File: config.mk
export PLATFORM = asap7
export DESIGN_NAME = uart_word_tx
export DESIGN_NICKNAME = d
export VERILOG_FILES = /design/src/rtl/uart_word_tx.sv
export SDC_FILE = /design/constraint.sdc
export NUM_CORES = 1
export LEC_CHECK = 0
export BUFFER_PORTS_ARGS = -buffer_cell BUFx2_ASAP7_75t_R
export CAP_MARGIN = 20
export CORE_UTILIZATION = 60
export CORNER = WC
export CTS_CLUSTER_SIZE = 28
export DETAILED_ROUTE_END_ITERATION = 8
export PLACE_DENSITY_LB_ADDON = 0.1
export SLEW_MARGIN = 10
export SYNTH_ARGS = -nofsm -noshare
export SYNTH_HDL_FRONTEND = slang
export SYNTH_SLANG_ARGS = --single-unit
File: constraint.sdc
# times in ps, capacitances in fF
create_clock -name clk -period 880 [get_ports clk]
set_input_delay 132 -clock clk [delete_from_list [all_inputs] [get_ports clk]]
set_output_delay 132 -clock clk [all_outputs]
set_load 2 [all_outputs]
File: src/rtl/uart_word_tx.sv
// -----------------------------------------------------------------------------
// uart_word_tx
//
// Serialises one 16-bit result word as two back-to-back UART bytes on a single
// transmit line: low byte first, then high byte, each LSB first with one start
// bit (0) and one stop bit (1). The second start bit follows the first stop
// bit with no idle gap, so a word occupies exactly 20 bit times (22 with
// parity).
//
// Optional feature (compile-time macro UART_TX_PARITY_EN):
//   When defined, an even-parity bit (XOR of the 8 data bits) is inserted
//   between the data bits and the stop bit of each byte. When undefined, the
//   PARITY state and its logic do not exist and framing is plain 8N1.
//
// Parameters:
//   CLKS_PER_BIT - clk cycles per UART bit (>= 2), 434 = 50 MHz / 115200 baud
//   WORD_W       - word width; the framing below assumes 16 (two bytes)
//
// Ports:
//   clk        in   system clock, all state changes on the rising edge
//   rst        in   asynchronous active-low reset
//   data_in    in   word to transmit
//   data_valid in   data_in is valid this cycle
//   data_ready out  a word can be accepted this cycle (only in IDLE)
//   tx         out  UART serial line, idles high, always driven from a flop
//   busy       out  high from acceptance until the last stop bit ends
//   done       out  one-cycle pulse in the last cycle of byte 1's stop bit
// -----------------------------------------------------------------------------
module uart_word_tx #(
    parameter int CLKS_PER_BIT = 434,
    parameter int WORD_W       = 16
) (
    input  logic              clk,
    input  logic              rst,
    input  logic [WORD_W-1:0] data_in,
    input  logic              data_valid,
    output logic              data_ready,
    output logic              tx,
    output logic              busy,
    output logic              done
);

    // Baud counter is just wide enough to count 0 .. CLKS_PER_BIT-1.
    localparam int CNT_W = (CLKS_PER_BIT > 2) ? $clog2(CLKS_PER_BIT) : 1;

    localparam logic [CNT_W-1:0] BAUD_ZERO   = CNT_W'(32'd0);
    localparam logic [CNT_W-1:0] BAUD_ONE    = CNT_W'(32'd1);
    localparam logic [CNT_W-1:0] BAUD_LAST   = CNT_W'(CLKS_PER_BIT - 32'd1);
    // One cycle before the end of a bit: lets done be registered yet still
    // appear during the final cycle of the stop bit.
    localparam logic [CNT_W-1:0] BAUD_PENULT = CNT_W'(CLKS_PER_BIT - 32'd2);

    localparam logic [2:0] BIT_FIRST = 3'd0;
    localparam logic [2:0] BIT_LAST  = 3'd7;
    localparam logic [2:0] BIT_STEP  = 3'd1;

`ifdef UART_TX_PARITY_EN
    typedef enum logic [2:0] {
        IDLE   = 3'd0,
        START  = 3'd1,
        DATA   = 3'd2,
        PARITY = 3'd3,
        STOP   = 3'd4
    } state_t;

    // Even parity over one data byte: the bit that makes the total count of
    // ones (data + parity) even.
    function automatic logic even_parity(input logic [7:0] byte_val);
        return ^byte_val;
    endfunction
`else
    typedef enum logic [2:0] {
        IDLE   = 3'd0,
        START  = 3'd1,
        DATA   = 3'd2,
        STOP   = 3'd4
    } state_t;
`endif

    state_t            state_r;
    logic [WORD_W-1:0] data_r;      // word latched at acceptance
    logic              byte_sel_r;  // 0: sending data_r[7:0], 1: data_r[15:8]
    logic [2:0]        bit_idx_r;   // data bit currently on the line
    logic [CNT_W-1:0]  baud_cnt_r;  // cycles elapsed within the current bit

    logic [7:0]        cur_byte_s;
    logic [2:0]        next_idx_s;
    logic              bit_end_s;
    logic              accept_s;
    logic              done_set_s;

    // Byte currently being serialised.
    always_comb begin
        if (byte_sel_r) begin
            cur_byte_s = data_r[15:8];
        end else begin
            cur_byte_s = data_r[7:0];
        end
    end

    // Bit-timing and handshake decodes. data_ready is only ever high in IDLE,
    // so accept_s cannot fire in any other state.
    always_comb begin
        next_idx_s = bit_idx_r + BIT_STEP;
        bit_end_s  = (baud_cnt_r == BAUD_LAST);
        accept_s   = data_valid & data_ready;
        if ((state_r == STOP) && byte_sel_r && (baud_cnt_r == BAUD_PENULT)) begin
            done_set_s = 1'b1;
        end else begin
            done_set_s = 1'b0;
        end
    end

    // Transmit FSM with registered line, handshake and status outputs.
    // Every bit transition loads the value of the next bit into tx on the same
    // edge that restarts the baud counter, so each bit lasts CLKS_PER_BIT.
    always_ff @(posedge clk or negedge rst) begin
        if (!rst) begin
            state_r    <= IDLE;
            data_r     <= {WORD_W{1'b0}};
            byte_sel_r <= 1'b0;
            bit_idx_r  <= BIT_FIRST;
            baud_cnt_r <= BAUD_ZERO;
            tx         <= 1'b1;
            data_ready <= 1'b0;
            busy       <= 1'b0;
            done       <= 1'b0;
        end else begin
            done <= done_set_s;

            case (state_r)
                IDLE: begin
                    baud_cnt_r <= BAUD_ZERO;
                    bit_idx_r  <= BIT_FIRST;
                    byte_sel_r <= 1'b0;
                    if (accept_s) begin
                        data_r     <= data_in;
                        state_r    <= START;
                        tx         <= 1'b0;
                        busy       <= 1'b1;
                        data_ready <= 1'b0;
                    end else begin
                        tx         <= 1'b1;
                        busy       <= 1'b0;
                        data_ready <= 1'b1;
                    end
                end

                START: begin
                    if (bit_end_s) begin
                        baud_cnt_r <= BAUD_ZERO;
                        bit_idx_r  <= BIT_FIRST;
                        tx         <= cur_byte_s[BIT_FIRST];
                        state_r    <= DATA;
                    end else begin
                        baud_cnt_r <= baud_cnt_r + BAUD_ONE;
                    end
                end

                DATA: begin
                    if (bit_end_s) begin
                        baud_cnt_r <= BAUD_ZERO;
                        if (bit_idx_r == BIT_LAST) begin
                            bit_idx_r <= BIT_FIRST;
`ifdef UART_TX_PARITY_EN
                            tx        <= even_parity(cur_byte_s);
                            state_r   <= PARITY;
`else
                            tx        <= 1'b1;
                            state_r   <= STOP;
`endif
                        end else begin
                            bit_idx_r <= next_idx_s;
                            tx        <= cur_byte_s[next_idx_s];
                        end
                    end else begin
                        baud_cnt_r <= baud_cnt_r + BAUD_ONE;
                    end
                end

`ifdef UART_TX_PARITY_EN
                PARITY: begin
                    if (bit_end_s) begin
                        baud_cnt_r <= BAUD_ZERO;
                        tx         <= 1'b1;
                        state_r    <= STOP;
                    end else begin
                        baud_cnt_r <= baud_cnt_r + BAUD_ONE;
                    end
                end
`endif

                STOP: begin
                    if (bit_end_s) begin
                        baud_cnt_r <= BAUD_ZERO;
                        if (!byte_sel_r) begin
                            // High byte starts straight after the low byte's
                            // stop bit, no idle cycle in between.
                            byte_sel_r <= 1'b1;
                            tx         <= 1'b0;
                            state_r    <= START;
                        end else begin
                            byte_sel_r <= 1'b0;
                            tx         <= 1'b1;
                            busy       <= 1'b0;
                            data_ready <= 1'b1;
                            state_r    <= IDLE;
                        end
                    end else begin
                        baud_cnt_r <= baud_cnt_r + BAUD_ONE;
                    end
                end

                default: begin
                    state_r    <= IDLE;
                    byte_sel_r <= 1'b0;
                    bit_idx_r  <= BIT_FIRST;
                    baud_cnt_r <= BAUD_ZERO;
                    tx         <= 1'b1;
                    busy       <= 1'b0;
                    data_ready <= 1'b0;
                end
            endcase
        end
    end

endmodule

After elaboration in Yosys (flattened, before gate mapping)
Index checks and enable logic that the tools add are counted.
{"block": "totals", "regBits": 36, "in_bits": 19}
{"block": "classes", "n_addsub": 2, "magnitude_cmp": 1, "n_eq_ne": 12, "muxes": 34, "n_bitwise": 3, "reduce_logical": 11}
{"cell": "3-bit two-way mux", "n": 8}
{"cell": "9-bit == test (second input constant)", "n": 2}
{"cell": "9-bit two-way mux", "n": 2}
{"cell": "1-bit two-way mux", "n": 16}
{"cell": "2-bit != test (second input constant)", "n": 6}
{"cell": "3-bit case mux with 4 select lines", "n": 1}
{"cell": "9-bit by 1-bit adder with 9-bit output (second input constant)", "n": 1}
{"cell": "3-bit case mux with 3 select lines", "n": 1}
{"cell": "3-bit AND reduction", "n": 3}
{"cell": "8-bit two-way mux", "n": 1}
{"cell": "3-bit == test (second input constant)", "n": 2}
{"cell": "1-bit case mux with 3 select lines", "n": 2}
{"cell": "5-bit AND reduction", "n": 1}
{"cell": "3-bit by 4-bit less-than comparator with 1-bit output (second input constant)", "n": 1}
{"cell": "1-bit case mux with 4 select lines", "n": 1}
{"cell": "2-bit AND reduction", "n": 2}
{"cell": "3-bit by 1-bit adder with 3-bit output (second input constant)", "n": 1}
{"cell": "1-bit binary-select mux with 3-bit select", "n": 1}
{"cell": "3-bit by 1-bit == test with 1-bit output (second input constant)", "n": 1}
{"cell": "3-bit by 2-bit == test with 1-bit output (second input constant)", "n": 1}
{"cell": "3-bit zero test", "n": 1}
{"cell": "3-bit OR reduction", "n": 1}
{"cell": "1-bit logical AND", "n": 2}
{"cell": "1-bit inverter", "n": 2}
{"cell": "3 further kinds", "n": 3}

Longest topological paths before layout
Gate-level depths: netlist of the first run.
{"block": "depth", "depth_word": 6, "mapped_depth": 7}

Worst setup path before layout of the first run
No wires, ideal clock.
{"block": "synth_path", "path_kind": "reg2reg", "from": "register baud_cnt_r[1]", "to": "register baud_cnt_r[8]", "setup_ps": 35.0, "t_arrival_ps": 374.7, "path_slack_ps": 470.3, "stages_incl_launch_ff": 6, "path_buffers": 0, "path_cell_list": "DFFASRHQNx1 > OR4x2 > OR3x1 > OR3x1 > NAND2x1 > AND3x2"}
{"block": "synth_via", "elab_chain_cells": 3, "elab_cells_between_ends": 4, "cone_classes": "add/sub (1); eq/ne (1); mux (2)"}
{"item": "start: declaration", "line_no": "84", "text": "logic [CNT_W-1:0] baud_cnt_r;"}
{"item": "start signal: assignment", "line_no": "156", "text": "baud_cnt_r <= baud_cnt_r + BAUD_ONE;"}
{"item": "start signal: assignment", "line_no": "177", "text": "baud_cnt_r <= baud_cnt_r + BAUD_ONE;"}
{"item": "start signal: assignment", "line_no": "210", "text": "baud_cnt_r <= baud_cnt_r + BAUD_ONE;"}
{"item": "9-bit by 1-bit adder with 9-bit output / 9-bit == test (equally long branches)"}
{"item": "9-bit two-way mux (*)", "line_no": "150, 161, 194"}
{"item": "9-bit two-way mux (*)"}
Mark *: on every way between the ends. The rest lies on a longest branch, timed or not.
A chain may end at the register's enable or synchronous reset.

Worst setup path after layout of the first run
{"block": "layout_path", "from": "register state_r[2]", "to": "register byte_sel_r"}
{"block": "layout_via", "elab_chain_cells": 4, "elab_cells_between_ends": 8, "cone_classes": "eq/ne (4); mux (1); bitwise (1); reduce/logical (2)"}
{"item": "start: declaration", "line_no": "80", "text": "state_t state_r;"}
{"item": "start signal: assignment", "line_no": "119", "text": "state_r <= IDLE;"}
{"item": "start signal: assignment", "line_no": "138", "text": "state_r <= START;"}
{"item": "start signal: assignment", "line_no": "154", "text": "state_r <= DATA;"}
{"item": "3-bit by 2-bit == test with 1-bit output / 3-bit by 1-bit == test with 1-bit output (equally long branches)", "line_no": "131", "text": "case (state_r)"}
{"item": "2-bit OR reduction (no line)"}
{"item": "1-bit inverter (no line)"}
{"item": "2-bit AND reduction (no line)"}
{"item": "end signal: assignment", "line_no": "121", "text": "byte_sel_r <= 1'b0;"}
{"item": "end signal: assignment", "line_no": "135", "text": "byte_sel_r <= 1'b0;"}
{"item": "end signal: assignment", "line_no": "199", "text": "byte_sel_r <= 1'b1;"}
{"item": "end: declaration", "line_no": "82", "text": "logic byte_sel_r;"}
Parallel ways exist; a longest one is shown, timed or not.

==> metrics.txt, run 1 <==
Die W=8.929 um; number of port buffers=22; area share of fa/ha/maj cells after synthesis=0; Clock Skew=7.771 ps; TritonCTS clock tree=done; reg2reg setup slack=384 ps; Skew-Pair Late Insertion Delay=around 77 ps; Reg2Reg Depth=5; via count=roughly 1900; synth warn=1; sw frac=0.2563; Detailed Place HPWL=about 350 um; Max Clk Rate=about 2000 MHz; CP Data Required Time=924 ps; CTS Buf Count=5; Post-Syn Area=28.81 um^2; Post-Route WL=472 um; gr ovfl total=0; max-cap violations=0; Seq/Total Area, Yosys=0.4737; Non-Filler Instances=between 300 and 400; I/O pin count=23; largest net degree at the start of global routing=37; P_int=between 30 and 40 uW; Worst Tran Pin Value=239.8 ps; htree depth=2; clock network power share=0.423; hold_buf cts=0; Synth Instances=200; post_cts resized=0; final-report setup violation count=0; ANT nets after route=0; Arr. time, crit path=540 ps; Layout area overhead=15.89%; Final Hold Viols=0; Pins Over Slew Limit=0; antenna cells=0; WL M2=172 um; DIE AREA=79.73 um^2; clock slew at reported path FFs=49 ps; gpl congestion=0.5119; via/cell ratio=6.124; Max Root-Sink Buffers=2; type of destination of the critical path=flip-flop; status=finished clean; FILL cells=between 200 and 300; Reg power frac=0.521; crit-path max cell delay=150 ps; hold path depth=2; Worst R2R End=byte_sel_r; RSZ-0062 raised after global routing=false; NetSw=between 10 and 15 uW; final net count=between 200 and 300; crit-path max FO=17; crit-path cells=XOR2x2 > NAND2x1 > AOI22x1 > AOI221x1 > AOI21x1; xor/xnor cell area share of the yosys netlist=0.01670; first-pass GRT wire length=798 um; CP startpoint=state_r[2]; DR pass1 iterations=3; routed wl M3=248 um; WL per Instance=1.542 um; CP Class=flip-flop to flip-flop; core footprint=46.29 um^2; worst hold start=data_in[2]; simple-gate portion of the synthesized area=0.2556; Max-slew headroom=0.2507; initial drt markers=41; synthesized flop and latch total=36; Leak Pwr=0.3669 uW; initial core utilization=0.6224; GRT Util Overall=0.08065; post-synthesis compound-gate area fraction=0.1959; Worst Hold Class=primary input to flip-flop; worst r2r src=state_r[2]; Cells after DPL=299; root buffer cell=BUFx2; Setup Fix Bufs, Post-CTS=0; largest family of logic cells by synthesized area=simple AND/OR/NAND/NOR gates; max layer used=M5; Worst setup SP type=flip-flop; clock sinks=36; combinational fraction of design power=0.056; PwrDens=1562 nW/um^2; DR WL M4=35 um; crit path max-delay cell type=DFFASRHQNx1; share of cells above drive strength 1=0.2578; Tcrit/Tclk final=0.5634; fin crit period=495.8 ps; vias in the first global route=1831; Hold EP=data_r[2]; post-route DRC violation count=0; distinct cell type count after synthesis=35; setup TNS=0 ps; Die H=8.929 um; Max VDD drop=0.4617 mV; syn avg cell area=0.1440 um^2; row cnt=25
==> worst max-delay path by stage <==
stage,slack [ps],endpoint,cells after the start
3_5_place_dp,393,byte_sel_r,5
6_report,384,byte_sel_r,5
4_1_cts,386,byte_sel_r,5
2_1_floorplan,470,baud_cnt_r[8],5
5_1_grt,366,byte_sel_r,5
3_3_place_gp,399,byte_sel_r,5
==> routing by layer <==
metal  global-route usage  up-vias
M1                      -      752
M7                      0        -
M5                0.02857        0
M3                 0.1713       69
M6                      0        0
M4                0.03148       17
M2                 0.1624     1036
==> power by group through the flow <==
| stage | Sequential (uW) | Combinational (uW) | Clock (uW) |
|---|---|---|---|
| after floorplan | 28.1 | 1.11 | 0 |
| after global placement | 28.1 | 2.84 | 0 |
| after detailed placement | 28.1 | 2.88 | 0 |
| after CTS | 27.2 | 2.88 | 22.3 |
| after global routing | 27.2 | 3.14 | 23.3 |
| final | 27.2 | 2.91 | 22.1 |
==> cell type report <==
cell class | count | area (um^2) | share of cell area
Clock buffer | 7 | 0.7144 | 0.02140
Multi-Input combinational cell | 135 | 13.49 | 0.4039
Sequential cell | 36 | 13.65 | 0.4087
Timing Repair Buffer | 23 | 1.677 | 0.05022
Inverter | 19 | 0.8311 | 0.02489
Tie cell | 36 | 1.575 | 0.04716
Tap cell | 50 | 1.458 | 0.04367
==> stage by stage <==
stage	util	worst slack, ps	power (uW)	cell area [um^2]	hold slack (ps)
after global routing	0.7213	366.1	53.65	33.39	68.47
after CTS	0.7213	386.5	52.36	33.39	73.80
after floorplan	-	470.3	29.19	30.34	79.70
final	0.7213	384.3	52.14	33.39	76.02
after detailed placement	0.7058	393.4	30.97	32.67	89.14
after global placement	0.7058	398.6	30.94	32.67	83.82
==> registers in the layout, summed over array words and instances, names as in the netlist <==
name / flops
data_r: 16
baud_cnt_r: 9
bit_idx_r: 3
state_r: 3
busy: 1
byte_sel_r: 1
data_ready: 1
done: 1
tx: 1
==> cell usage after synthesis <==
| master | number | area, um^2 |
|---|---|---|
| OR2x4 | 2 | 0.2333 |
| AND4x1 | 3 | 0.3062 |
| XNOR2x2 | 1 | 0.1604 |
| AOI22x1 | 2 | 0.2916 |
| AOI221x1 | 1 | 0.2041 |
| AOI211x1 | 2 | 0.3499 |
| AND5x1 | 2 | 0.2333 |
| BUFx6f | 1 | 0.1458 |
| BUFx3 | 2 | 0.1750 |
| AO22x1 | 2 | 0.2624 |
| OAI22x1 | 2 | 0.2916 |
| AND2x4 | 1 | 0.1458 |
| BUFx2 | 5 | 0.3645 |
| DFFASRHQNx1 | 36 | 13.65 |
| AO33x2 | 1 | 0.1458 |
| NAND2x1 | 17 | 1.487 |
| INVx1 | 19 | 0.8311 |
| OR2x2 | 2 | 0.1750 |
| OR3x1 | 8 | 0.6998 |
| OA211x2 | 5 | 0.5832 |
| AND2x2 | 14 | 1.225 |
| AO21x1 | 23 | 2.012 |
| NOR2x1 | 19 | 1.662 |
| AO221x1 | 1 | 0.1458 |
| BUFx4f | 1 | 0.1166 |
| AOI21x1 | 3 | 0.3499 |
| OR4x2 | 1 | 0.1166 |
| OA22x2 | 1 | 0.1458 |
| XOR2x2 | 2 | 0.3208 |
| AND3x2 | 1 | 0.1021 |
| OAI21x1 | 3 | 0.3499 |
| OR4x1 | 1 | 0.1021 |
| TIEHIx1 | 1 | 0.04374 |
| AND3x1 | 10 | 0.8748 |
| OA21x2 | 5 | 0.5103 |
==> cell families (layout without fill, tap and decap cells) <==
logic type / Yosys count / count (layout)
buffers and inverters: 28 / 49
AO/OA/AOI/OAI: 51 / 51
flip-flops: 36 / 36
XOR/XNOR: 3 / 3
other: 1 / 36
AND/OR/NAND/NOR: 81 / 81
==> cell usage in the layout, fill, tap and decap left out, types with 2 or more instances in the layout <==
cell and count:
AND2x2 14, AND3x1 10, AND4x1 3, AND5x1 2, AO21x1 23, AO22x1 2, AOI211x1 2, AOI21x1 3
AOI22x1 2, BUFx2 28, BUFx8 2, DFFASRHQNx1 36, INVx1 19, NAND2x1 17, NOR2x1 19, OA211x2 5
OA21x2 5, OAI21x1 3, OAI22x1 2, OR2x2 2, OR2x4 2, OR3x1 8, TIEHIx1 36, XOR2x2 2
==> worst max-delay path: cells and delay by family (launching register included) <==
family	cells	cell delay [ps]
AOI/OAI and AO/OA	3	222
DFF	1	150
xor gates and xnor gates	1	70
and+or+nand+nor	1	20
Power figures use the tool's default switching activity.
==> run 2, diff against run 1 <==
--- a/config.mk
+++ b/config.mk
@@ -7,7 +7,7 @@
 export LEC_CHECK = 0
 export BUFFER_PORTS_ARGS = -buffer_cell BUFx2_ASAP7_75t_R
 export CAP_MARGIN = 20
-export CORE_UTILIZATION = 60
+export CORE_UTILIZATION = 59
 export CORNER = WC
 export CTS_CLUSTER_SIZE = 28
 export DETAILED_ROUTE_END_ITERATION = 8
==> constraint.sdc (replaced) <==
# times in ps, capacitances in fF
create_clock -name clk -period 500 [get_ports clk]
set_input_delay 75 -clock clk [delete_from_list [all_inputs] [get_ports clk]]
set_output_delay 75 -clock clk [all_outputs]
set_load 2 [all_outputs]
==> run 2 against run 1 <==
- non-clock buffer count is 6 higher
- clock-buffer cell count is the same
- routed wire length increased by 0.42%
- die area rose by 1.3%
- critical endpoint is now data_ready
- worst setup slack got worse by 320 ps
- sequential share of layout area decreased by 0.55 points
- largest cell class unchanged
- via count rose by 5.2%
- design area rose by 1.4%
==> metrics.txt, run 2 (synthesis results as in run 1) <==
Reg power frac=0.519 (was 0.521); Skew-Pair Late Insertion Delay=78 ps (was 77 ps); Leak Pwr=0.3774 uW (was 0.3669 uW); via count=1971 (was 1874); PwrDens=2716 nW/um^2 (was 1562 nW/um^2); gr ovfl total=0 (unchanged); via/cell ratio=6.317 (was 6.124); CP Class=flip-flop to flip-flop (unchanged); Cell Area, Placed=33.13 um^2 (was 32.67 um^2); Max VDD drop=0.7595 mV (was 0.4617 mV); Worst setup SP type=flip-flop (unchanged); Detailed Place HPWL=357.6 um (was 348.2 um); reg2reg setup slack=66 ps (was 384 ps); Arr. time, crit path=486 ps (was 540 ps); fin crit period=434.0 ps (was 495.8 ps); hold_buf cts=0 (unchanged); antenna cells=0 (unchanged); number of port buffers=22 (unchanged); leading registers by flop count=data_r: 16 flops, baud_cnt_r: 9 flops (unchanged); CTS Buf Count=5 (unchanged); CP startpoint=baud_cnt_r[2] (was state_r[2]); worst setup margin=65.95 ps (was 384.3 ps); post_cts resized=0 (unchanged); GRT Util Overall=0.08112 (was 0.08065); status=finished clean (unchanged); Worst R2R End=data_ready (was byte_sel_r); Setup Fix Bufs, Post-CTS=0 (unchanged); TritonCTS clock tree=done (unchanged); Max-slew headroom=0.5001 (was 0.2507); pre-CTS setup slack=76.89 ps (was 393.4 ps); Final Hold Viols=0 (unchanged); DR pass1 iterations=3 (unchanged); Max Clk Rate=2304 MHz (was 2017 MHz); clock network power share=0.426 (was 0.423); final instance area=33.84 um^2 (was 33.39 um^2); core footprint=46.66 um^2 (was 46.29 um^2); row cnt=25 (unchanged); post-route DRC violation count=0 (unchanged); WL per Instance=1.519 um (was 1.542 um); Cells after DPL=305 (was 299); root buffer cell=BUFx2 (unchanged); final net count=281 (was 275); htree depth=2 (unchanged); sw frac=0.2598 (was 0.2563); max FFs per register=16 (unchanged); most frequent cells in the layout=36 x DFFASRHQNx1, 36 x TIEHIx1, 33 x BUFx2, 23 x AO21x1 (was 36 x DFFASRHQNx1, 36 x TIEHIx1, 28 x BUFx2, 23 x AO21x1); setup TNS=0 ps (unchanged); P_int=67.64 uW (was 38.41 uW); crit-path max cell delay=112 ps (was 150 ps); share of cells above drive strength 1=0.2748 (was 0.2578); RSZ-0062 raised after global routing=false (unchanged); Reg with most FFs=data_r (unchanged); Reg2Reg Depth=5 (unchanged); Worst Hold Class=primary input to asynchronous set/reset pin (was primary input to flip-flop); vias in the first global route=1871 (was 1831); Die H=8.987 um (was 8.929 um); initial drt markers=40 (was 41); NetSw=23.88 uW (was 13.36 uW); final-report setup violation count=0 (unchanged); Clock Skew=8.279 ps (was 7.771 ps); type of destination of the critical path=flip-flop (unchanged); largest net degree at the start of global routing=29 (was 37); ANT nets after route=0 (unchanged); DIE AREA=80.77 um^2 (was 79.73 um^2); I/O pin count=23 (unchanged); worst r2r src=baud_cnt_r[2] (was state_r[2]); combinational fraction of design power=0.055 (was 0.056); Pins Over Slew Limit=0 (unchanged); clock slew at reported path FFs=52 ps (was 49 ps); Non-Filler Instances=312 (was 306); max-cap violations=0 (unchanged); initial core utilization=0.6175 (was 0.6224); first-pass GRT wire length=806 um (was 798 um); Post-Route WL=474 um (was 472 um); crit-path max FO=13 (was 17); Max Root-Sink Buffers=2 (unchanged); Die W=8.987 um (was 8.929 um); Worst Tran Pin Value=160.0 ps (was 239.8 ps); Layout area overhead=17.46% (was 15.89%); Tcrit/Tclk final=0.8681 (was 0.5634); Setup crit end=data_ready (was byte_sel_r); gpl congestion=0.5592 (was 0.5119); clock sinks=36 (unchanged); crit path max-delay cell type=DFFASRHQNx1 (unchanged); crit-path cells=AND2x2 > AND5x1 > AOI22x1 > AOI221x1 > OA22x2 (was XOR2x2 > NAND2x1 > AOI22x1 > AOI221x1 > AOI21x1); CP Data Required Time=551 ps (was 924 ps)
==> run 2: changes by cell type in the layout (fill, tap and decap cells not counted), sizes merged <==
cell and change:
BUF +6
==> run 2: worst min path at each step <==
stage / startpoint / endpoint / depth (start not counted)
2_1_floorplan: rst / tx / 0
3_3_place_gp: busy / busy / 1
3_5_place_dp: busy / busy / 1
4_1_cts: rst / data_r[1] / 1
5_1_grt: rst / data_r[1] / 1
6_report: rst / data_r[1] / 1
==> run 2: final cells by class <==
type	count	area, um^2
inverters	19	0.8311
repair buffers	29	2.129
clock buffers	7	0.7144
tie cells	36	1.575
flip-flops and latches	36	13.65
fillers	253	12.82
well taps	50	1.458
multi-input cells	135	13.49
==> run 2: worst max-delay path: cells and delay by family (launching register included) <==
family / cells / cell delay, ps
simple gates: 2 / 117
compound gates: 3 / 178
flops: 1 / 112
==> run 2: power by group through the flow <==
| stage | logic [uW] | clock network [uW] | registers (uW) |
|---|---|---|---|
| after floorplan | 1.75 | 0 | 49.4 |
| after global placement | 4.96 | 0 | 49.4 |
| after detailed placement | 4.97 | 0 | 49.4 |
| after CTS | 4.98 | 39.1 | 47.7 |
| after global routing | 5.48 | 41.2 | 47.7 |
| final | 5.04 | 39.1 | 47.7 |
==> run 2: per-stage QoR <==
stage / power [uW] / util / hold slack (ps)
2_1_floorplan: 51.11 / - / 32.16
3_3_place_gp: 54.31 / 0.7100 / 84.27
3_5_place_dp: 54.32 / 0.7100 / 84.62
4_1_cts: 91.83 / 0.7253 / 12.00
5_1_grt: 94.43 / 0.7253 / 8.715
6_report: 91.90 / 0.7253 / 8.239
==> run 2: routing by layer <==
metal	routed length (um)	up-vias	global-route usage
M7	0	-	0
M5	21	0	0.03956
M1	-	764	-
M3	239	108	0.1577
M4	42	23	0.02256
M6	0	0	0
M2	170	1076	0.1782
==> run 3, diff against run 2 <==
--- a/config.mk
+++ b/config.mk
@@ -12,6 +12,7 @@
 export CTS_CLUSTER_SIZE = 28
 export DETAILED_ROUTE_END_ITERATION = 8
 export PLACE_DENSITY_LB_ADDON = 0.1
+export REMOVE_ABC_BUFFERS = 1
 export SLEW_MARGIN = 10
 export SYNTH_ARGS = -nofsm -noshare
 export SYNTH_HDL_FRONTEND = slang
==> run 3 against run 2 <==
- routed wire length decreased by 3.8%
- die area stayed put
- sequential cell count did not move
- total power decreased by 6.8%
- utilization decreased by 0.59 points
- design area is 0.82% lower
- critical path type unchanged
- largest cell class unchanged
- highest routed layer unchanged
==> metrics.txt, run 3 (synthesis results as in run 1) <==
status=finished clean (unchanged); reg2reg setup slack=38 ps (was 66 ps); CP Data Required Time=547 ps (was 551 ps); FILL cells=276 (was 253); Post-Route WL=456 um (was 474 um); Skew-Pair Late Insertion Delay=80 ps (was 78 ps); Tcrit/Tclk final=0.9250 (was 0.8681); Max Root-Sink Buffers=2 (unchanged); Max-slew headroom=0.2415 (was 0.5001); max FFs per register=16 (unchanged); Worst setup SP type=flip-flop (unchanged); Leak Pwr=0.3715 uW (was 0.3774 uW); Reg2Reg Depth=5 (unchanged); DIE AREA=80.77 um^2 (unchanged); Worst R2R End=byte_sel_r (was data_ready); PwrDens=2552 nW/um^2 (was 2716 nW/um^2); Arr. time, crit path=510 ps (was 486 ps); via/cell ratio=6.116 (was 6.317); crit-path max FO=17 (was 13); row cnt=25 (unchanged); ANT nets after route=0 (unchanged); worst hold margin=14.88 ps (was 8.239 ps); largest net degree at the start of global routing=37 (was 29); gr ovfl total=0 (unchanged); Hold EP=data_r[15]; I/O pin count=23 (unchanged); clock slew at reported path FFs=55 ps (was 52 ps); Worst Tran Pin Value=242.7 ps (was 160.0 ps); Final Hold Viols=0 (unchanged); via count=1902 (was 1971); hold_buf cts=0 (unchanged); Detailed Place HPWL=337.8 um (was 357.6 um); root buffer cell=BUFx2 (unchanged); core footprint=46.66 um^2 (unchanged); number of port buffers=22 (unchanged); first-pass GRT wire length=783 um (was 806 um); htree depth=2 (unchanged); hold path depth=2; fin crit period=462.5 ps (was 434.0 ps); initial drt markers=24 (was 40); share of cells above drive strength 1=0.2720 (was 0.2748); vias in the first global route=1792 (was 1871); Clock Skew=9.200 ps (was 8.279 ps); CTS Buf Count=5 (unchanged); Setup Fix Bufs, Post-CTS=0 (unchanged); Max VDD drop=0.7114 mV (was 0.7595 mV); clock sinks=36 (unchanged); post-route DRC violation count=0 (unchanged); antenna cells=0 (unchanged); post_cts resized=0 (unchanged); GRT Util Overall=0.07672 (was 0.08112); type of destination of the critical path=flip-flop (unchanged); Worst Hold Class=primary input to flip-flop (was primary input to asynchronous set/reset pin); final net count=279 (was 281); most frequent cells in the layout=36 x DFFASRHQNx1, 36 x TIEHIx1, 31 x BUFx2, 23 x AO21x1 (was 36 x DFFASRHQNx1, 36 x TIEHIx1, 33 x BUFx2, 23 x AO21x1); final-report setup violation count=0 (unchanged); RSZ-0062 raised after global routing=false (unchanged); initial core utilization=0.6175 (unchanged); Reg with most FFs=data_r (unchanged); Pins Over Slew Limit=0 (unchanged); Layout area overhead=16.50% (was 17.46%); worst r2r src=baud_cnt_r[2] (unchanged); leading registers by flop count=data_r: 16 flops, baud_cnt_r: 9 flops (unchanged); setup TNS=0 ps (unchanged); final instance area=33.56 um^2 (was 33.84 um^2); Die H=8.987 um (unchanged); gpl congestion=0.5270 (was 0.5592); WL per Instance=1.466 um (was 1.519 um); worst hold start=data_in[15]; max-cap violations=0 (unchanged); DR pass1 iterations=3 (unchanged); Max Clk Rate=2162 MHz (was 2304 MHz); Cell Area, Placed=32.98 um^2 (was 33.13 um^2); TritonCTS clock tree=done (unchanged); CP Class=flip-flop to flip-flop (unchanged); Die W=8.987 um (unchanged)
==> run 3: how the worst max path moves through the flow <==
stage                              from  depth (start not counted)  slack (ps)    endpoint
after floorplan              state_r[2]                          4           1        busy
after global placement    baud_cnt_r[2]                          5          54  byte_sel_r
after detailed placement  baud_cnt_r[2]                          5          47  byte_sel_r
after CTS                 baud_cnt_r[2]                          5          38  byte_sel_r
after global routing      baud_cnt_r[2]                          5          19  byte_sel_r
final                     baud_cnt_r[2]                          5          38  byte_sel_r
==> run 3: power breakdown <==
group / leakage [uW] / internal [uW] / switching, uW / total [uW]
registers: 0.0908 / 47.6 / 0 / 47.7
clock network: 0.00790 / 10.1 / 23.0 / 33.1
logic: 0.273 / 1.45 / 3.16 / 4.88
total: 0.371 / 59.2 / 26.1 / 85.7
==> run 3: final cells by class <==
type                       count  area (um^2)  share of cell area
timing repair buffer          27        1.983             0.05908
tie                           36        1.575             0.04692
tap                           50        1.458             0.04344
multi-input combinational    135        13.49              0.4018
clock inverter                 3       0.2187            0.006516
clock buffer                   5       0.3645             0.01086
inverter                      19       0.8311             0.02476
sequential                    36        13.65              0.4066
==> run 3: critical path, stage by stage, from the launching register on <==
cell	delay, ps
DFFASRHQNx1	120
AND2x2	46
AND5x1	47
AOI22x1	99
AOI221x1	85
AOI21x1	32
==> run 3: stage by stage <==
step | total power, uW | util | setup WS [ps] | cells
floorplan | 51.09 | - | 1.062 | 226
global placement | 54.20 | 0.7069 | 54.05 | 303
detailed placement | 54.24 | 0.7069 | 46.99 | 303
CTS | 86.23 | 0.7194 | 38.08 | 311
global route | 88.50 | 0.7194 | 19.06 | 311
finish | 85.67 | 0.7194 | 37.50 | 311
==> run 3: metal layers <==
layer	wire length, um	GRT usage	vias to the layer above
M1	-	-	761
M2	180	0.1806	1032
M3	224	0.1425	95
M4	38	0.02938	14
M5	13	0.02418	0
M6	0	0	0
M7	0	0	-
